===== src/rtl/spi_move_dispatcher_if.sv =====
// rtl/spi_move_dispatcher_if.sv - move FIFO head handshake towards the DDA timer
// Signals:
//   move_valid               FIFO head holds a committed move
//   move_ready               DDA accepts the head this cycle
//   move_duration            head duration
//   move_increment           head per-axis increment, axis k at [64k+63:64k]
//   move_incrementincrement  head per-axis increment delta, same packing
//   move_dir                 head direction bits
// master: dispatcher side, slave: DDA side.
interface spi_move_dispatcher_if #(
    parameter int NUM_AXES = 2
);
    logic                       move_valid;
    logic                       move_ready;
    logic [63:0]                move_duration;
    logic [64*NUM_AXES-1:0]     move_increment;
    logic [64*NUM_AXES-1:0]     move_incrementincrement;
    logic [NUM_AXES-1:0]        move_dir;

    modport master (
        output move_valid, move_duration, move_increment,
               move_incrementincrement, move_dir,
        input  move_ready
    );

    modport slave (
        input  move_valid, move_duration, move_increment,
               move_incrementincrement, move_dir,
        output move_ready
    );
endinterface


===== src/rtl/spi_move_dispatcher.sv =====
// rtl/spi_move_dispatcher.sv - SPI word decoder, move staging and move FIFO
// Ports:
//   CLK, reset       clock, synchronous active-high reset
//   word_valid/data  one-cycle pulse with a received 64-bit word
//   word_send_data   word shifted out during the next SPI word
//   encoder_count    live encoder counts, axis k at [64k+63:64k]
//   mv               move FIFO head handshake (master modport)
//   enable           per-axis driver enable
//   clock_divisor    DDA tick divisor
//   buffer_dtr       FIFO not full
//   fill_count       FIFO entries held
//   overflow_err     sticky: a move was dropped on a full FIFO
//   header_err       sticky: unknown header received
module spi_move_dispatcher #(
    parameter int          NUM_AXES     = 2,
    parameter int          BUFFER_DEPTH = 4,
    parameter logic [23:0] VERSION      = 24'h000100
) (
    input  logic                          CLK,
    input  logic                          reset,
    input  logic                          word_valid,
    input  logic [63:0]                   word_data,
    output logic [63:0]                   word_send_data,
    input  logic [64*NUM_AXES-1:0]        encoder_count,
    spi_move_dispatcher_if.master         mv,
    output logic [NUM_AXES-1:0]           enable,
    output logic [7:0]                    clock_divisor,
    output logic                          buffer_dtr,
    output logic [$clog2(BUFFER_DEPTH):0] fill_count,
    output logic                          overflow_err,
    output logic                          header_err
);
    localparam int AW = (NUM_AXES > 1) ? $clog2(NUM_AXES) : 1;
    localparam int PW = $clog2(BUFFER_DEPTH);
    localparam int CW = PW + 1;

    typedef enum logic [2:0] {S_IDLE, S_DURATION, S_INC, S_INCINC, S_DRAIN} state_t;

    state_t                state_q, state_d;
    logic [AW-1:0]         axis_q, axis_d;
    logic [NUM_AXES-1:0]   dir_stage_q, dir_stage_d;
    logic [63:0]           dur_stage_q, dur_stage_d;
    logic [63:0]           inc_stage_q [NUM_AXES];
    logic [63:0]           inc_stage_d [NUM_AXES];
    logic [63:0]           incinc_stage_q [NUM_AXES];
    logic [63:0]           incinc_stage_d [NUM_AXES];
    logic [63:0]           snap_q [NUM_AXES];
    logic [63:0]           snap_d [NUM_AXES];
    logic [63:0]           word_send_q, word_send_d;
    logic [NUM_AXES-1:0]   enable_q, enable_d;
    logic [7:0]            div_q, div_d;
    logic                  ovf_q, ovf_d;
    logic                  herr_q, herr_d;
    logic [CW-1:0]         count_q, count_d;
    logic [PW-1:0]         wr_ptr_q, wr_ptr_d;
    logic [PW-1:0]         rd_ptr_q, rd_ptr_d;

    logic [NUM_AXES-1:0]   dir_mem    [BUFFER_DEPTH];
    logic [63:0]           dur_mem    [BUFFER_DEPTH];
    logic [64*NUM_AXES-1:0] inc_mem    [BUFFER_DEPTH];
    logic [64*NUM_AXES-1:0] incinc_mem [BUFFER_DEPTH];

    logic                   commit, push, pop, full;
    logic [64*NUM_AXES-1:0] inc_pack, incinc_pack;

    assign full = (count_q == CW'(BUFFER_DEPTH));
    assign pop  = mv.move_valid && mv.move_ready;

    always_comb begin
        state_d        = state_q;
        axis_d         = axis_q;
        dir_stage_d    = dir_stage_q;
        dur_stage_d    = dur_stage_q;
        inc_stage_d    = inc_stage_q;
        incinc_stage_d = incinc_stage_q;
        snap_d         = snap_q;
        word_send_d    = word_send_q;
        enable_d       = enable_q;
        div_d          = div_q;
        ovf_d          = ovf_q;
        herr_d         = herr_q;
        commit         = 1'b0;
        if (word_valid) begin
            case (state_q)
                S_IDLE: begin
                    word_send_d = '0;
                    case (word_data[63:56])
                        8'h01: begin
                            dir_stage_d = word_data[NUM_AXES-1:0];
                            for (int a = 0; a < NUM_AXES; a++)
                                snap_d[a] = encoder_count[64*a +: 64];
                            word_send_d = encoder_count[63:0];
                            axis_d      = '0;
                            state_d     = S_DURATION;
                        end
                        8'h0A: enable_d = word_data[NUM_AXES-1:0];
                        8'h0B: div_d    = word_data[7:0];
                        8'h0D: begin
                            ovf_d  = 1'b0;
                            herr_d = 1'b0;
                        end
                        8'h0C: begin
                            word_send_d = {ovf_q, herr_q, 46'd0, 16'(count_q)};
                            state_d     = S_DRAIN;
                        end
                        8'hFE: begin
                            word_send_d = {40'd0, VERSION};
                            state_d     = S_DRAIN;
                        end
                        default: herr_d = 1'b1;
                    endcase
                end
                S_DURATION: begin
                    dur_stage_d = word_data;
                    word_send_d = '0;
                    for (int a = 0; a < NUM_AXES; a++)
                        if (a == 1) word_send_d = snap_q[a];
                    axis_d  = '0;
                    state_d = S_INC;
                end
                S_INC: begin
                    inc_stage_d[axis_q] = word_data;
                    state_d             = S_INCINC;
                end
                S_INCINC: begin
                    incinc_stage_d[axis_q] = word_data;
                    if (int'(axis_q) < NUM_AXES - 1) begin
                        // Snapshot two axes ahead goes out while the next axis streams in.
                        word_send_d = '0;
                        for (int a = 0; a < NUM_AXES; a++)
                            if (a == int'(axis_q) + 2) word_send_d = snap_q[a];
                        axis_d  = axis_q + 1'b1;
                        state_d = S_INC;
                    end else begin
                        commit  = 1'b1;
                        axis_d  = '0;
                        state_d = S_IDLE;
                    end
                end
                S_DRAIN: state_d = S_IDLE;
                default: state_d = S_IDLE;
            endcase
        end
        // A full FIFO still accepts the move when its head leaves in the same cycle.
        push = commit && (!full || pop);
        if (commit && !push) ovf_d = 1'b1;
    end

    // The last incinc word is written straight from the bus so the move commits whole.
    always_comb begin
        inc_pack    = '0;
        incinc_pack = '0;
        for (int a = 0; a < NUM_AXES; a++) begin
            inc_pack[64*a +: 64]    = inc_stage_q[a];
            incinc_pack[64*a +: 64] = (a == NUM_AXES - 1) ? word_data : incinc_stage_q[a];
        end
    end

    always_comb begin
        wr_ptr_d = push ? wr_ptr_q + 1'b1 : wr_ptr_q;
        rd_ptr_d = pop  ? rd_ptr_q + 1'b1 : rd_ptr_q;
        count_d  = count_q;
        case ({push, pop})
            2'b10:   count_d = count_q + 1'b1;
            2'b01:   count_d = count_q - 1'b1;
            default: count_d = count_q;
        endcase
    end

    always_ff @(posedge CLK) begin
        if (reset) begin
            state_q     <= S_IDLE;
            axis_q      <= '0;
            dir_stage_q <= '0;
            dur_stage_q <= '0;
            for (int a = 0; a < NUM_AXES; a++) begin
                inc_stage_q[a]    <= '0;
                incinc_stage_q[a] <= '0;
                snap_q[a]         <= '0;
            end
            word_send_q <= '0;
            enable_q    <= '0;
            div_q       <= 8'd40;
            ovf_q       <= 1'b0;
            herr_q      <= 1'b0;
            count_q     <= '0;
            wr_ptr_q    <= '0;
            rd_ptr_q    <= '0;
        end else begin
            state_q        <= state_d;
            axis_q         <= axis_d;
            dir_stage_q    <= dir_stage_d;
            dur_stage_q    <= dur_stage_d;
            inc_stage_q    <= inc_stage_d;
            incinc_stage_q <= incinc_stage_d;
            snap_q         <= snap_d;
            word_send_q    <= word_send_d;
            enable_q       <= enable_d;
            div_q          <= div_d;
            ovf_q          <= ovf_d;
            herr_q         <= herr_d;
            count_q        <= count_d;
            wr_ptr_q       <= wr_ptr_d;
            rd_ptr_q       <= rd_ptr_d;
        end
    end

    always_ff @(posedge CLK) begin
        if (push && !reset) begin
            dir_mem[wr_ptr_q]    <= dir_stage_q;
            dur_mem[wr_ptr_q]    <= dur_stage_q;
            inc_mem[wr_ptr_q]    <= inc_pack;
            incinc_mem[wr_ptr_q] <= incinc_pack;
        end
    end

    assign mv.move_valid              = (count_q != '0);
    assign mv.move_dir                = dir_mem[rd_ptr_q];
    assign mv.move_duration           = dur_mem[rd_ptr_q];
    assign mv.move_increment          = inc_mem[rd_ptr_q];
    assign mv.move_incrementincrement = incinc_mem[rd_ptr_q];

    assign word_send_data = word_send_q;
    assign enable         = enable_q;
    assign clock_divisor  = div_q;
    assign buffer_dtr     = !full;
    assign fill_count     = count_q;
    assign overflow_err   = ovf_q;
    assign header_err     = herr_q;
endmodule


===== src/flat_wrapper.sv =====
// flat-port wrapper written by rule: the top's interface ports become plain ports
module spi_move_dispatcher_flat 
#(
    parameter int          NUM_AXES     = 2,
    parameter int          BUFFER_DEPTH = 4,
    parameter logic [23:0] VERSION      = 24'h000100
)
  (CLK, reset, word_valid, word_data, word_send_data, encoder_count, enable, clock_divisor, buffer_dtr, fill_count, overflow_err, header_err, mv_move_valid, mv_move_duration, mv_move_increment, mv_move_incrementincrement, mv_move_dir, mv_move_ready);
  spi_move_dispatcher_if #(.NUM_AXES(NUM_AXES)) mv_i ();
  input  logic CLK;
  input  logic reset;
  input  logic word_valid;
  input  logic [63:0] word_data;
  output logic [63:0] word_send_data;
  input  logic [64*NUM_AXES-1:0] encoder_count;
  output logic [NUM_AXES-1:0] enable;
  output logic [7:0] clock_divisor;
  output logic buffer_dtr;
  output logic [$clog2(BUFFER_DEPTH):0] fill_count;
  output logic overflow_err;
  output logic header_err;
  output wire logic [$bits(mv_i.move_valid)-1:0] mv_move_valid;
  output wire logic [$bits(mv_i.move_duration)-1:0] mv_move_duration;
  output wire logic [$bits(mv_i.move_increment)-1:0] mv_move_increment;
  output wire logic [$bits(mv_i.move_incrementincrement)-1:0] mv_move_incrementincrement;
  output wire logic [$bits(mv_i.move_dir)-1:0] mv_move_dir;
  input wire logic [$bits(mv_i.move_ready)-1:0] mv_move_ready;
  assign mv_move_valid = mv_i.move_valid;
  assign mv_move_duration = mv_i.move_duration;
  assign mv_move_increment = mv_i.move_increment;
  assign mv_move_incrementincrement = mv_i.move_incrementincrement;
  assign mv_move_dir = mv_i.move_dir;
  assign mv_i.move_ready = mv_move_ready;
  spi_move_dispatcher #(.NUM_AXES(NUM_AXES), .BUFFER_DEPTH(BUFFER_DEPTH), .VERSION(VERSION)) u_core (.CLK(CLK), .reset(reset), .word_valid(word_valid), .word_data(word_data), .word_send_data(word_send_data), .encoder_count(encoder_count), .mv(mv_i), .enable(enable), .clock_divisor(clock_divisor), .buffer_dtr(buffer_dtr), .fill_count(fill_count), .overflow_err(overflow_err), .header_err(header_err));
endmodule

===== config.mk =====
export PLATFORM = asap7
export DESIGN_NAME = spi_move_dispatcher_flat
export DESIGN_NICKNAME = d
export VERILOG_FILES = /design/src/rtl/spi_move_dispatcher_if.sv /design/src/rtl/spi_move_dispatcher.sv /design/src/flat_wrapper.sv
export SDC_FILE = /design/constraint.sdc
export NUM_CORES = 2
export LEC_CHECK = 0
export BUFFER_PORTS_ARGS = -buffer_cell BUFx3_ASAP7_75t_R
export CORE_MARGIN = 0.75
export CORE_UTILIZATION = 28
export CORNER = TC
export CTS_CLUSTER_SIZE = 24
export DETAILED_ROUTE_END_ITERATION = 16
export PLACE_DENSITY = 0.41
export SYNTH_ARGS = -nofsm -noshare
export SYNTH_HDL_FRONTEND = slang
export SYNTH_SLANG_ARGS = --single-unit

===== constraint.sdc =====
# times in ps, capacitances in fF
create_clock -name CLK -period 725 [get_ports CLK]
set_input_delay 108.75 -clock CLK [delete_from_list [all_inputs] [get_ports CLK]]
set_output_delay 108.75 -clock CLK [all_outputs]
set_load 5 [all_outputs]

==> impl_metrics.py <==
metrics = {
    "yosys": {
        "synth-main-ff-cell": "DFFHQNx1",
        "synth.avg_cell_area_um2": 0.130,
        "yosysWarnings": 1,
        "netlist_top_cells_count": "DFFHQNx1, NAND2x1, OA21x2, INVx1, OA211x2",
        "netlist_top_cells_area": "DFFHQNx1, NAND2x1, OA21x2",
        "ys_seq_area_frac": 0.458,
        "synth_top_area_frac": 0.458,
        "syn_area_mm2": 0.00108,
        "syn_inst": 8307,
        "synth_area_leader_cell": "DFFHQNx1",
        "yosysMostFrequentCell": "DFFHQNx1",
        "async_flop_share": 0,
        "ys_seq_elements": 1699,
        "synthesis.nets": 8503,
        "ys_types": 28,
    },
    "sta": {
        "hold-worst-slack_ps": 25.6,
        "slew_headroom": 0.0361,
        "max_freq_mhz": 1460,
        "period_share": 0.947,
        "hold_viol": 0,
        "rsz0062_at_grt": "no",
        "worst_pin_slew_ps": 308,
        "final-setup-viol-count": 0,
        "slew_violations": 0,
        "finalWorstPathRequiredPeriod_ps": 687,
        "fin_worst_skew_ps": 15.5,
    },
    "die": {
        "dieArea_mm2": 0.00405,
        "die_w_um": 63.6,
        "core_mm2": 0.00384,
        "io_pins": 599,
        "initial_core_util": 0.282,
        "rows": 229,
        "die_h_um": 63.6,
    },
    "critical_path": {
        "crit_type": "reg2out",
        "cp_top_family": "buffers and inverters",
        "crit_buf_inv": 3,
        "required_ps": 616,
        "cp-start-kind": "flip-flop",
        "crit_fanout": 63,
        "cpMaxStageDelayCell": "DFFHQNx3",
        "endpoint_kind": "primary output",
        "crit_chain": "BUFx6f, BUFx4f, AO21x1, BUFx3",
        "cp_slowest_stage_delay_ps": 111,
        "r2r-start": "u_core.state_q[0]",
        "worstPathArrival_ps": 578,
    },
    "global_routing": {
        "grt_max_degree": 141,
        "grt_usage": 0.0962,
        "grt_pass1_vias": 64900,
        "grt_pass1_wl_um": 46100,
        "overflow": 0,
    },
    "routing": {
        "drc": 0,
        "wl_um": 33700,
        "drt-vias-per-instance": 7.94,
        "wl_per_cell_um": 3.57,
        "ant_nets": 0,
        "drt-pass1-iter-count": 4,
        "vias": 75000,
        "detail_route.iter0.violations": 1231,
    },
    "clock_tree": {
        "cts.sinks": 1699,
        "tritoncts": "done",
        "cts_buffers": 108,
        "path_clk_slew_ps": 17,
        "cts_root_buf": "BUFx16f",
        "clockBufferDepth": 4,
        "insertion_delay_ps": 136,
        "htree_num_levels": 3,
    },
    "finish": {
        "drive_gt1_frac": 0.380,
        "syn_to_final_growth_pct": 11.1,
        "utilization": 0.313,
        "final_nets": 8857,
        "fill_cells": 17300,
        "n_antenna_cell": 0,
    },
    "power_and_ir_drop": {
        "p_leak_nw": 1420,
        "peakVddDrop_mv": 2.45,
        "p_per_area_mw_per_mm2": 4960,
    },
    "worst_hold_path": {
        "min_from": "word_data[20]",
        "min_path_type": "in2reg",
    },
    "flow_run": {
        "drv_cap": 0,
    },
    "placed_design": {
        "gp_congestion": 0.551,
        "port-buffer-count": 598,
        "dpl.hpwl_um": 21500,
    },
    "outcome": {
        "outcome": "complete, no violations",
    },
}
==> layout make-up <==
type                            instances  area, um2  area share
Tap cell                              689       20.1      0.0167
Multi-Input combinational cell       5148        502       0.418
Inverter                              797       34.9      0.0291
Timing Repair Buffer                  907       83.5      0.0695
Sequential cell                      1699        496       0.413
Clock inverter                         29       3.85     0.00320
Clock buffer                          168       61.5      0.0512
==> stage by stage <==
stage	setup WS, ps	power (mW)	setup TNS (ps)	area, um2	std cells
5_1_grt	1.99	6.07	0	1200	9437
2_1_floorplan	328	2.93	0	1080	8307
3_5_place_dp	158	3.01	0	1130	9100
3_3_place_gp	161	3.01	0	1130	9100
4_1_cts	-1.75	6.00	-1.75	1200	9435
6_report	38.2	5.96	0	1200	9437
==> logic make-up (layout without fill, tap and decap cells) <==
logic type	count (synthesis)	count (layout)	synth area share
xor gates and xnor gates	3	3	0.000445
buffers and inverters	1460	1901	0.0783
AOI/OAI and AO/OA	2807	2807	0.273
and+or+nand+nor	2338	2338	0.190
DFF	1699	1699	0.458
==> metal layers <==
| layer | global-route usage | wire length, um | up-vias |
|---|---|---|---|
| M1 | - | - | 27900 |
| M2 | 0.234 | 14600 | 43300 |
| M3 | 0.191 | 15700 | 3250 |
| M4 | 0.0288 | 2680 | 479 |
| M5 | 0.0149 | 750 | 4 |
| M6 | 0 | 0 | 0 |
| M7 | 0 | 0 | - |
==> what timing repair did <==
| item | CTS | global route |
|---|---|---|
| hold buffers | 138 | 0 |
| resized for setup | 0 | 2 |
| setup buffers | 0 | 1 |
| setup endpoints to repair | 1 | 50 |
| endpoints found under the hold margin | 136 | 0 |
==> cell usage in the layout (no fill, tap or decap), types with 3 or more instances in the layout <==
master	count
OR4x1	5
OR5x1	8
INVx5	5
DFFHQNx1	1696
OA211x2	656
INVx1	795
AOI211x1	3
AND5x1	3
BUFx10	36
OA21x2	909
BUFx4f	11
AND4x1	4
AO32x1	58
OAI21x1	3
OR3x1	9
INVx3	19
BUFx3	692
OR2x2	123
AND3x1	12
AOI221x1	6
BUFx24	123
BUFx2	145
BUFx16f	9
AOI21x1	518
NOR2x1	327
AND2x2	522
NAND2x1	1321
AO21x1	654
BUFx6f	58
==> state kept, by name, summed over array words and instances (netlist names), named ones only <==
name	cells
u_core.dir_stage_q	2
u_core.incinc_pack	64
u_core.axis_q	1
u_core.snap_q	64
u_core.inc_mem	512
u_core.header_err	1
u_core.inc_pack	128
u_core.enable	2
u_core.dur_mem	256
u_core.dir_mem	8
u_core.overflow_err	1
u_core.rd_ptr_q	2
u_core.word_send_data	64
u_core.fill_count	3
u_core.dur_stage_q	64
u_core.wr_ptr_q	2
u_core.clock_divisor	8
u_core.incinc_mem	512
u_core.state_q	3
==> power by group <==
part,internal (mW),switching (mW)
clock network,1.92,1.11
registers,2.78,0.00259
logic,0.0524,0.0849
total,4.75,1.20
==> worst paths after layout <==
kind / cells past startpoint / end / slack, ps
max reg2reg: 6 / u_core.incinc_mem[2][71] / 210
max: 4 / mv_move_increment[39] / 38
min reg2reg: 1 / u_core.inc_mem[1][85] / 54
min: 2 / u_core.incinc_mem[1][84] / 26
==> worst reg2reg max path: stages (launching register included) <==
cell	delay, ps
DFFHQNx1	88
OR3x1	59
OR2x2	42
OR5x1	110
BUFx6f	55
NAND2x1	116
OA21x2	28
Note: power is estimated with default switching activity, not from simulation.
